<file path="config.mk">
export PLATFORM = asap7
export DESIGN_NAME = uart_rx_buffer_flat
export DESIGN_NICKNAME = d
export VERILOG_FILES = /design/src/rtl/uart_rx_buffer_pkg.sv /design/src/rtl/uart_rx_buffer_if.sv /design/src/rtl/uart_rx_buffer_fifo.sv /design/src/rtl/uart_rx_buffer.sv /design/src/flat_wrapper.sv
export SDC_FILE = /design/constraint.sdc
export NUM_CORES = 1
export LEC_CHECK = 0
export BUFFER_PORTS_ARGS = -buffer_cell BUFx3_ASAP7_75t_R
export CORE_UTILIZATION = 46
export CORNER = BC
export DETAILED_ROUTE_END_ITERATION = 10
export PLACE_DENSITY = 0.66
export REMOVE_ABC_BUFFERS = 1
export SYNTH_ARGS = -nofsm -noshare
export SYNTH_HDL_FRONTEND = slang
export SYNTH_SLANG_ARGS = --single-unit
</file>
<file path="constraint.sdc">
# times in ps, capacitances in fF
create_clock -name clk -period 265 [get_ports clk]
set_input_delay 0 -clock clk [delete_from_list [all_inputs] [get_ports clk]]
set_output_delay 0 -clock clk [all_outputs]
set_load 2 [all_outputs]
</file>
<file path="src/rtl/uart_rx_buffer_pkg.sv">
// rtl/uart_rx_buffer_pkg.sv - UART register map and receive poll-state encodings
package uart_rx_buffer_pkg;

  localparam logic [31:0] UART_RX_FIFO_ADDR = 32'h0000_0000;
  localparam logic [31:0] UART_TX_FIFO_ADDR = 32'h0000_0004;
  localparam logic [31:0] UART_STAT_ADDR    = 32'h0000_0008;

  localparam int STAT_RX_VALID_BIT = 0;
  localparam int RESP_ERR_BIT      = 1;

  typedef enum logic [1:0] {
    POLL_IDLE = 2'd0,
    POLL_STAT = 2'd1,
    POLL_DATA = 2'd2
  } poll_state_e;

endpackage

</file>
<file path="src/rtl/uart_rx_buffer_if.sv">
// rtl/uart_rx_buffer_if.sv - AXI4-Lite read channel between the receive buffer and the UART
interface uart_rx_buffer_if;

  logic [31:0] uart_araddr;
  logic        uart_arvalid;
  logic        uart_arready;
  logic [31:0] uart_rdata;
  logic [1:0]  uart_rresp;
  logic        uart_rvalid;
  logic        uart_rready;

  modport master (
    output uart_araddr, uart_arvalid, uart_rready,
    input  uart_arready, uart_rdata, uart_rresp, uart_rvalid
  );

  modport slave (
    input  uart_araddr, uart_arvalid, uart_rready,
    output uart_arready, uart_rdata, uart_rresp, uart_rvalid
  );

endinterface

</file>
<file path="src/rtl/uart_rx_buffer_fifo.sv">
// rtl/uart_rx_buffer_fifo.sv - circular word FIFO; pointers wrap naturally, count 0..DEPTH
module word_fifo #(
  parameter int DEPTH = 4,
  parameter int WIDTH = 32
) (
  input  logic                       clk,
  input  logic                       rstn,
  input  logic                       push,
  input  logic [WIDTH-1:0]           push_data,
  input  logic                       pop,
  output logic [WIDTH-1:0]           head,
  output logic [$clog2(DEPTH):0]     count,
  output logic                       full,
  output logic                       empty
);

  localparam int AW = $clog2(DEPTH);
  localparam int CW = AW + 1;

  logic [WIDTH-1:0] mem_q [DEPTH];
  logic [WIDTH-1:0] mem_d [DEPTH];
  logic [AW-1:0]    wr_ptr_q, wr_ptr_d;
  logic [AW-1:0]    rd_ptr_q, rd_ptr_d;
  logic [CW-1:0]    count_q, count_d;

  always_comb begin
    mem_d    = mem_q;
    wr_ptr_d = wr_ptr_q;
    rd_ptr_d = rd_ptr_q;
    count_d  = count_q;
    if (push) begin
      mem_d[wr_ptr_q] = push_data;
      wr_ptr_d        = wr_ptr_q + AW'(1);
    end
    if (pop) begin
      rd_ptr_d = rd_ptr_q + AW'(1);
    end
    case ({push, pop})
      2'b10:   count_d = count_q + CW'(1);
      2'b01:   count_d = count_q - CW'(1);
      default: count_d = count_q;
    endcase
  end

  always_ff @(posedge clk) begin
    if (!rstn) begin
      mem_q    <= '{default: '0};
      wr_ptr_q <= '0;
      rd_ptr_q <= '0;
      count_q  <= '0;
    end else begin
      mem_q    <= mem_d;
      wr_ptr_q <= wr_ptr_d;
      rd_ptr_q <= rd_ptr_d;
      count_q  <= count_d;
    end
  end

  assign head  = mem_q[rd_ptr_q];
  assign count = count_q;
  assign full  = (count_q == CW'(DEPTH));
  assign empty = (count_q == '0);

endmodule

</file>
<file path="src/rtl/uart_rx_buffer.sv">
// rtl/uart_rx_buffer.sv - polls the UART over AXI4-Lite, packs RX bytes into words, serves core reads
module uart_rx_buffer
  import uart_rx_buffer_pkg::*;
#(
  parameter int DEPTH = 4
) (
  input  logic             clk,
  input  logic             rstn,
  input  logic             renable,
  output logic             rdone,
  output logic [31:0]      rdata,
  uart_rx_buffer_if.master uart
);

  localparam int CW = $clog2(DEPTH) + 1;

  poll_state_e state_q, state_d;
  logic [31:0] araddr_q, araddr_d;
  logic        arvalid_q, arvalid_d;
  logic        rready_q, rready_d;
  logic [31:0] assemble_q, assemble_d;
  logic [1:0]  byte_cnt_q, byte_cnt_d;
  logic        pending_q, pending_d;
  logic        rdone_q, rdone_d;
  logic [31:0] rdata_q, rdata_d;

  logic          fifo_push, fifo_pop, fifo_full, fifo_empty;
  logic [31:0]   fifo_head;
  logic [CW-1:0] fifo_count;

  logic unused_bits;
  assign unused_bits = ^{uart.uart_rdata[31:8], uart.uart_rresp[0], fifo_full};

  word_fifo #(.DEPTH(DEPTH), .WIDTH(32)) u_fifo (
    .clk       (clk),
    .rstn      (rstn),
    .push      (fifo_push),
    .push_data (assemble_d),
    .pop       (fifo_pop),
    .head      (fifo_head),
    .count     (fifo_count),
    .full      (fifo_full),
    .empty     (fifo_empty)
  );

  // A new poll only starts with a free slot, so the single push it can cause never overflows.
  always_comb begin
    state_d    = state_q;
    araddr_d   = araddr_q;
    arvalid_d  = arvalid_q;
    rready_d   = rready_q;
    assemble_d = assemble_q;
    byte_cnt_d = byte_cnt_q;
    fifo_push  = 1'b0;
    if (arvalid_q && uart.uart_arready) begin
      arvalid_d = 1'b0;
    end
    case (state_q)
      POLL_IDLE: begin
        if (fifo_count < CW'(DEPTH)) begin
          araddr_d  = UART_STAT_ADDR;
          arvalid_d = 1'b1;
          rready_d  = 1'b1;
          state_d   = POLL_STAT;
        end
      end
      POLL_STAT: begin
        if (rready_q && uart.uart_rvalid) begin
          rready_d = 1'b0;
          if (uart.uart_rresp[RESP_ERR_BIT]) begin
            arvalid_d = 1'b1;
            rready_d  = 1'b1;
          end else if (uart.uart_rdata[STAT_RX_VALID_BIT]) begin
            araddr_d  = UART_RX_FIFO_ADDR;
            arvalid_d = 1'b1;
            rready_d  = 1'b1;
            state_d   = POLL_DATA;
          end else begin
            state_d = POLL_IDLE;
          end
        end
      end
      POLL_DATA: begin
        if (rready_q && uart.uart_rvalid) begin
          rready_d = 1'b0;
          if (uart.uart_rresp[RESP_ERR_BIT]) begin
            arvalid_d = 1'b1;
            rready_d  = 1'b1;
          end else begin
            assemble_d = {uart.uart_rdata[7:0], assemble_q[31:8]};
            byte_cnt_d = byte_cnt_q + 2'd1;
            fifo_push  = (byte_cnt_q == 2'd3);
            state_d    = POLL_IDLE;
          end
        end
      end
      default: state_d = POLL_IDLE;
    endcase
  end

  // Requests do not queue: renable while one is pending is dropped.
  always_comb begin
    pending_d = pending_q | renable;
    rdone_d   = 1'b0;
    rdata_d   = rdata_q;
    fifo_pop  = 1'b0;
    if (pending_q && !fifo_empty) begin
      fifo_pop  = 1'b1;
      rdata_d   = fifo_head;
      rdone_d   = 1'b1;
      pending_d = 1'b0;
    end
  end

  always_ff @(posedge clk) begin
    if (!rstn) begin
      state_q    <= POLL_IDLE;
      araddr_q   <= UART_STAT_ADDR;
      arvalid_q  <= 1'b0;
      rready_q   <= 1'b0;
      assemble_q <= '0;
      byte_cnt_q <= '0;
      pending_q  <= 1'b0;
      rdone_q    <= 1'b0;
      rdata_q    <= '0;
    end else begin
      state_q    <= state_d;
      araddr_q   <= araddr_d;
      arvalid_q  <= arvalid_d;
      rready_q   <= rready_d;
      assemble_q <= assemble_d;
      byte_cnt_q <= byte_cnt_d;
      pending_q  <= pending_d;
      rdone_q    <= rdone_d;
      rdata_q    <= rdata_d;
    end
  end

  assign uart.uart_araddr  = araddr_q;
  assign uart.uart_arvalid = arvalid_q;
  assign uart.uart_rready  = rready_q;
  assign rdone             = rdone_q;
  assign rdata             = rdata_q;

endmodule

</file>
<file path="src/flat_wrapper.sv">
// flat-port wrapper written by rule: the top's interface ports become plain ports
module uart_rx_buffer_flat import uart_rx_buffer_pkg::*;
#(
  parameter int DEPTH = 4
)
  (clk, rstn, renable, rdone, rdata, uart_uart_araddr, uart_uart_arvalid, uart_uart_rready, uart_uart_arready, uart_uart_rdata, uart_uart_rresp, uart_uart_rvalid);
  uart_rx_buffer_if uart_i ();
  input  logic clk;
  input  logic rstn;
  input  logic renable;
  output logic rdone;
  output logic [31:0] rdata;
  output wire logic [$bits(uart_i.uart_araddr)-1:0] uart_uart_araddr;
  output wire logic [$bits(uart_i.uart_arvalid)-1:0] uart_uart_arvalid;
  output wire logic [$bits(uart_i.uart_rready)-1:0] uart_uart_rready;
  input wire logic [$bits(uart_i.uart_arready)-1:0] uart_uart_arready;
  input wire logic [$bits(uart_i.uart_rdata)-1:0] uart_uart_rdata;
  input wire logic [$bits(uart_i.uart_rresp)-1:0] uart_uart_rresp;
  input wire logic [$bits(uart_i.uart_rvalid)-1:0] uart_uart_rvalid;
  assign uart_uart_araddr = uart_i.uart_araddr;
  assign uart_uart_arvalid = uart_i.uart_arvalid;
  assign uart_uart_rready = uart_i.uart_rready;
  assign uart_i.uart_arready = uart_uart_arready;
  assign uart_i.uart_rdata = uart_uart_rdata;
  assign uart_i.uart_rresp = uart_uart_rresp;
  assign uart_i.uart_rvalid = uart_uart_rvalid;
  uart_rx_buffer #(.DEPTH(DEPTH)) u_core (.clk(clk), .rstn(rstn), .renable(renable), .rdone(rdone), .rdata(rdata), .uart(uart_i));
endmodule
</file>
## Word-level counts from Yosys, hierarchy flattened

Cells that the tools add are included.

| cells by class | value |
|---|---|
| add/subtract/negate cells | 5 |
| multiply operators | 0 |
| divide/modulo/power cells | 0 |
| order comparisons | 4 |
| equality and inequality tests | 11 |
| shifts and indexed selects | 0 |
| mux-type cells | 41 |
| bitwise gates (word level) | 5 |
| reductions and logical operators | 15 |

Operators by type and width:

| operator | number |
|---|---|
| $mux 32 | 10 |
| $bwmux 128 | 1 |
| $bmux 32 s2 | 1 |
| $demux 32 s2 | 1 |
| $pmux 32 s2 | 1 |
| $mux 1 | 17 |
| $mux 2 | 6 |
| $reduce_and 5->1 | 2 |
| $add 2x1->2 const B | 3 |
| $eq 2x2->1 const B | 3 |
| $ge 3x3->1 const B | 2 |
| $ne 2x1->1 const B | 3 |
| $ne 2x2->1 const B | 3 |
| $not 2->3 | 2 |
| $pmux 1 s3 | 2 |
| $pmux 2 s3 | 1 |
| $pmux 3 s2 | 1 |
| $eq 2x1->1 const B | 2 |
| $logic_and 1x1->1 | 4 |
| $reduce_and 4->1 | 1 |
| $reduce_bool 2->1 | 2 |
| $add 3x1->3 const B | 1 |
| $logic_not 3->1 | 1 |
| $lt 3x1->1 const B | 1 |
| 9 further kinds | 10 |

| storage, ports and cells | value |
|---|---|
| register bits after elaboration | 239 |
| latch bits | 0 |
| RAM bits | 0 |
| ROM bits | 0 |
| output and inout port bits | 67 |
| logic and storage cells | 97 |
| memories | 0 |

## Logic depth before layout (Yosys ltp)

| logic depth | value |
|---|---|
| word-level depth | 6 |
| gate-level depth with buffers | 7 |

## Modules after synthesis

Synthesis repeated with hierarchy kept, for this count alone.

| second synthesis, totals | value |
|---|---|
| cells, all modules | 1087 |
| area total of the unflattened synthesis | 142.709 um2 |

By module, submodules not included:

| module | times used | cells each | area each (um2) | sequential area each (um2) |
|---|---|---|---|---|
| word_fifo | 1 | 719 | 93.370 | 39.366 |
| uart_rx_buffer | 1 | 368 | 49.339 | 21.287 |

## Least setup slack after synthesis

No wires, ideal clock.

| timing path | value |
|---|---|
| path type | register -> register |
| from | register u_core.state_q[0] |
| to | register u_core.u_fifo.mem_q[17] (netlist name) |
| setup time | 15.2 ps |
| arrival time | 192.7 ps |
| required time | 249.8 ps |
| setup slack | 57.1 ps |
| stages on the path, launching flop included | 8 |
| path buffers | 2 |
| clock period less this slack | 207.9 ps |
| cells stage by stage | DFFHQNx1 > INVx2 > OR4x1 > OR4x1 > BUFx6f > BUFx12f > NAND2x1 > OA211x2 |

| on the way | value |
|---|---|
| longest elaborated chain between the ends | 3 |
| elaborated cells on any way between the ends | 4 |
| those cells by class | 1 x eq/ne; 3 x mux |

Ends and longest elaborated chain:

| what | line | text |
|---|---|---|
| start, declared | uart_rx_buffer.sv:17 | `poll_state_e state_q, state_d;` |
| start signal, assigned | uart_rx_buffer.sv:127 | `state_q <= state_d;` |
| $eq 2x2->1 (*) | uart_rx_buffer.sv:58 | `case (state_q)` |
| $mux 32 | uart_rx_buffer.sv:58 |  |
| $bwmux 128 | uart_rx_buffer_fifo.sv:32 | `mem_d[wr_ptr_q] = push_data;` |
| end signal, assigned | uart_rx_buffer_fifo.sv:52 | `mem_q <= mem_d;` |
| end, declared | uart_rx_buffer_fifo.sv:20 | `logic [WIDTH-1:0] mem_q [DEPTH];` |

Every way passes the cells marked *; elsewhere a longest branch is shown, timed or not.
A chain may end at the register's enable or synchronous reset.

## Worst setup path after layout

| timing path | value |
|---|---|
| from | register u_core.state_q[1] |
| to | register u_core.assemble_q[29] |

| on the way | value |
|---|---|
| longest elaborated chain between the ends | 2 |

Ends and longest elaborated chain:

| what | line | text |
|---|---|---|
| $eq 2x2->1 | uart_rx_buffer.sv:58 |  |
| $mux 32 | uart_rx_buffer.sv:58 |  |
| end signal, assigned | uart_rx_buffer.sv:131 | `assemble_q <= assemble_d;` |
| end, declared | uart_rx_buffer.sv:21 | `logic [31:0] assemble_q, assemble_d;` |

Every way passes these cells.

==> summary.txt <==
Power and ir drop
  • Peak VDD IR: 4853 µV
  • Pwr dens: about 15000 mW/mm²
  • Power Total: 2.199 mW
  • Pleak: 105.6 nW

Yosys
  • Synth area leader: DFFHQNx1
  • Most used DFF post-synth: DFFHQNx1
  • Largest family of logic cells by synthesized area: compound AO/OA/AOI/OAI gates
  • Post-synthesis xor/xnor area fraction: 0.005854
  • Top post-synthesis cells by area: DFFHQNx1 44%, OA211x2 20%, NAND2x1 12%, BUFx2 5.1%, AND2x2 4.0%
  • Synth warn: 1
  • Post-synthesis adder-cell area fraction: 0
  • Compound-Gate Fraction of Synth Area: 0.2320
  • Mapped Cells: approximately 1.0k
  • Seq cells post-synth: about 210
  • Seq/Total Area, Yosys: 0.4427
  • Most frequent cell after synthesis: OA211x2
  • Post-synthesis share of cell area spent on and, or, nand and nor gates: 0.2096
  • Yosys cell types: 25
  • Asr flop ratio synth: 0
  • Average size of a mapped cell: 0.1312 µm²
  • Synth Cell Area: around 140 µm²
  • Top cell type's share of synthesized area: 0.4427
  • Commonest cells post-synth: 230 x OA211x2, 208 x DFFHQNx1, 195 x NAND2x1, 112 x INVx1, 95 x BUFx2

STA
  • Max-slew headroom: 0.5997
  • Worst Max-Slew Pin Slew: 128.1 ps
  • Clock skew: ~4.7 ps
  • RSZ-0062 raised after global routing: no
  • Period utilisation layout: 0.8745
  • Final min period: 231.7 ps
  • Worst hold margin: 2.498 ps
  • Final Max Tran Viols: 0
  • Final setup violation count: 0
  • Fin. Hold Viols: 0
  • Peak Freq: 4315 MHz
  • Setup ws final: 33.27 ps

GRT
  • GR Util All Layers: 0.07915
  • Global-route wire length before repair: 3.893 mm
  • Pin count of the biggest net entering global routing: 132
  • GRT overflow: 0
  • Vias in the first global route: just over 8k

Floorplan
  • Die height: between 15 and 20 µm
  • FP Rows: 63
  • Die ar.: 370.8 µm²
  • I/O pin total: 106
  • Initial Utilization: 0.4675
  • Chip width: 19.26 µm
  • Core Area: 293.0 µm²

Route
  • Total number of vias: slightly below 9k
  • Post-Route WL: approximately 2.5 mm
  • Drt drc: 0
  • Drt wl/cell: 1.958 µm
  • Wire length on M4: 166 µm
  • Top Metal Used: M5
  • DRC marker count from the first detailed-route iteration: 289
  • WL M3: between 1 and 1.5 mm
  • Antenna Nets Post-Route: 0
  • Pre-antenna DRT Iters: 4
  • Via/cell ratio: 7.123
  • M2 WL: 1.052 mm

Setup path
  • Crit end category: register
  • FF-to-FF End: u_core.assemble_q[29]$_SDFF_PN0_
  • R2R depth: 8
  • Setup slack, reg-to-reg: ~33 ps
  • Reg2reg start: u_core.state_q[1]$_SDFFE_PN0P_
  • Crit-path max FO: 16
  • CP startpoint kind: register
  • CP endpoint: u_core.assemble_q[29]$_SDFF_PN0_
  • Setup crit start: u_core.state_q[1]$_SDFFE_PN0P_
  • Crit path DAT: between 200 and 300 ps
  • Critical path class: reg2reg
  • Worst EP required: 330 ps

Finish
  • Area Overhead vs Synth: 9.408%
  • Final #Nets: 1152
  • # fillers: 1483
  • Multi-input gate area: 61.35 µm²
  • Reg area: 60.68 µm²
  • ANT cells: 0
  • Fraction of layout instances using a drive strength above 1: 0.4292

Outcome
  • Outcome: finished clean

Placed design
  • Port-buffer cells: 49
  • Post-DP HPWL: approximately 1.4 mm
  • Worst slack at placement: between 30 and 40 ps
  • GP Congestion: 0.5310

CTS
  • Clock slew at reported path FFs: 13 ps
  • Post-CTS Setup Inserts: 0
  • CTS Buffer Depth: 3
  • Clock sink count: 208
  • H-tree depth: 1
  • # resized after CTS: 0
  • CTS tree: done
  • Clk root buf: BUFx4
  • TritonCTS Buffers: 25
  • Worst skew pair latency: 70 ps
  • # hold bufs at CTS: between 50 and 60

Run
  • Max_cap viols: 0

Worst hold path
  • Hold Crit Class: in2reg
[sequential cells by signal (all words and copies together) (netlist names)]
register,count
u_core.rdone,1
u_core.uart.uart_rready,1
u_core.assemble_q,32
u_core.uart.uart_araddr,1
u_core.u_fifo.wr_ptr_q,2
u_core.byte_cnt_q,2
u_core.u_fifo.count,3
u_core.rdata,32
u_core.pending_q,1
u_core.u_fifo.rd_ptr_q,2
u_core.u_fifo.mem_q,128
u_core.state_q,2
u_core.uart.uart_arvalid,1
[cells in the final DEF (no fill, tap or decap), types with 4 or more instances in the layout]
cell and count:
NOR2x1 8, AND2x2 63, OR3x1 38, BUFx3 60, INVx1 112, BUFx2 66, NAND2x1 195, AND3x1 8
OA211x2 230, AO21x1 11, BUFx4f 7, BUFx6f 14, BUFx8 22, AOI21x1 26, OA21x2 6, XNOR2x2 5
TIELOx1 31, OR4x2 4, DFFHQNx1 207
[layout make-up]
class / count / area share
Tap cell: 126 / 0.02451
Tie cell: 31 / 0.009047
Sequential cell: 208 / 0.4049
Multi-Input combinational cell: 604 / 0.4093
Clock inverter: 1 / 0.002335
Clock buffer: 43 / 0.03852
Inverter: 113 / 0.03307
Timing Repair Buffer: 130 / 0.07831
[power by group]
group,switching (mW),internal (mW)
logic,0.0373,0.0258
registers,0.00260,1.19
clock network,0.425,0.521
total,0.465,1.73
[per-layer routing]
| metal | vias to the layer above | global-route usage |
|---|---|---|
| M6 | 0 | 0 |
| M3 | 368 | 0.1559 |
| M4 | 81 | 0.01708 |
| M1 | 3599 | - |
| M2 | 4898 | 0.1951 |
| M7 | - | 0 |
| M5 | 0 | 0.01809 |
[critical path: stages, from the launching register on]
cell,delay [ps]
DFFHQNx1,51
INVx1,25
AND5x2,48
BUFx6f,25
NOR2x1,10
AO21x1,16
BUFx2,17
AND2x2,15
BUFx2,13
[per-stage QoR]
step | setup TNS, ps | utilization | cell area (µm²) | cells
CTS | 0 | 0.5115 | 149.9 | 1256
finish | 0 | 0.5115 | 149.9 | 1256
global route | 0 | 0.5115 | 149.9 | 1256
global placement | 0 | 0.4769 | 139.7 | 1157
detailed placement | 0 | 0.4769 | 139.7 | 1157
floorplan | -13129 | - | 128.3 | 956
[how the worst min path moves through the flow]
stage	startpoint	endpoint	slack [ps]	cells after the start
after floorplan	rstn	u_core.byte_cnt_q[1]$_SDFFE_PN0P_	-0.5	1
after global placement	renable	u_core.pending_q$_SDFF_PP0_	22	2
after detailed placement	renable	u_core.pending_q$_SDFF_PP0_	22	2
after CTS	uart_uart_rdata[1]	u_core.u_fifo.mem_q[57]$_SDFFE_PN0P_	0.6	6
after global routing	uart_uart_rdata[2]	u_core.u_fifo.mem_q[58]$_SDFFE_PN0P_	0.1	6
final	uart_uart_rdata[5]	u_core.u_fifo.mem_q[29]$_SDFFE_PN0P_	2	6
[logic make-up after synthesis]
| kind of cell | after synthesis |
|---|---|
| compound gates | 276 |
| xor+xnor | 5 |
| buf+inv | 231 |
| flops | 208 |
| other cells | 1 |
| simple gates | 323 |
(Power assumes the default switching activity.)
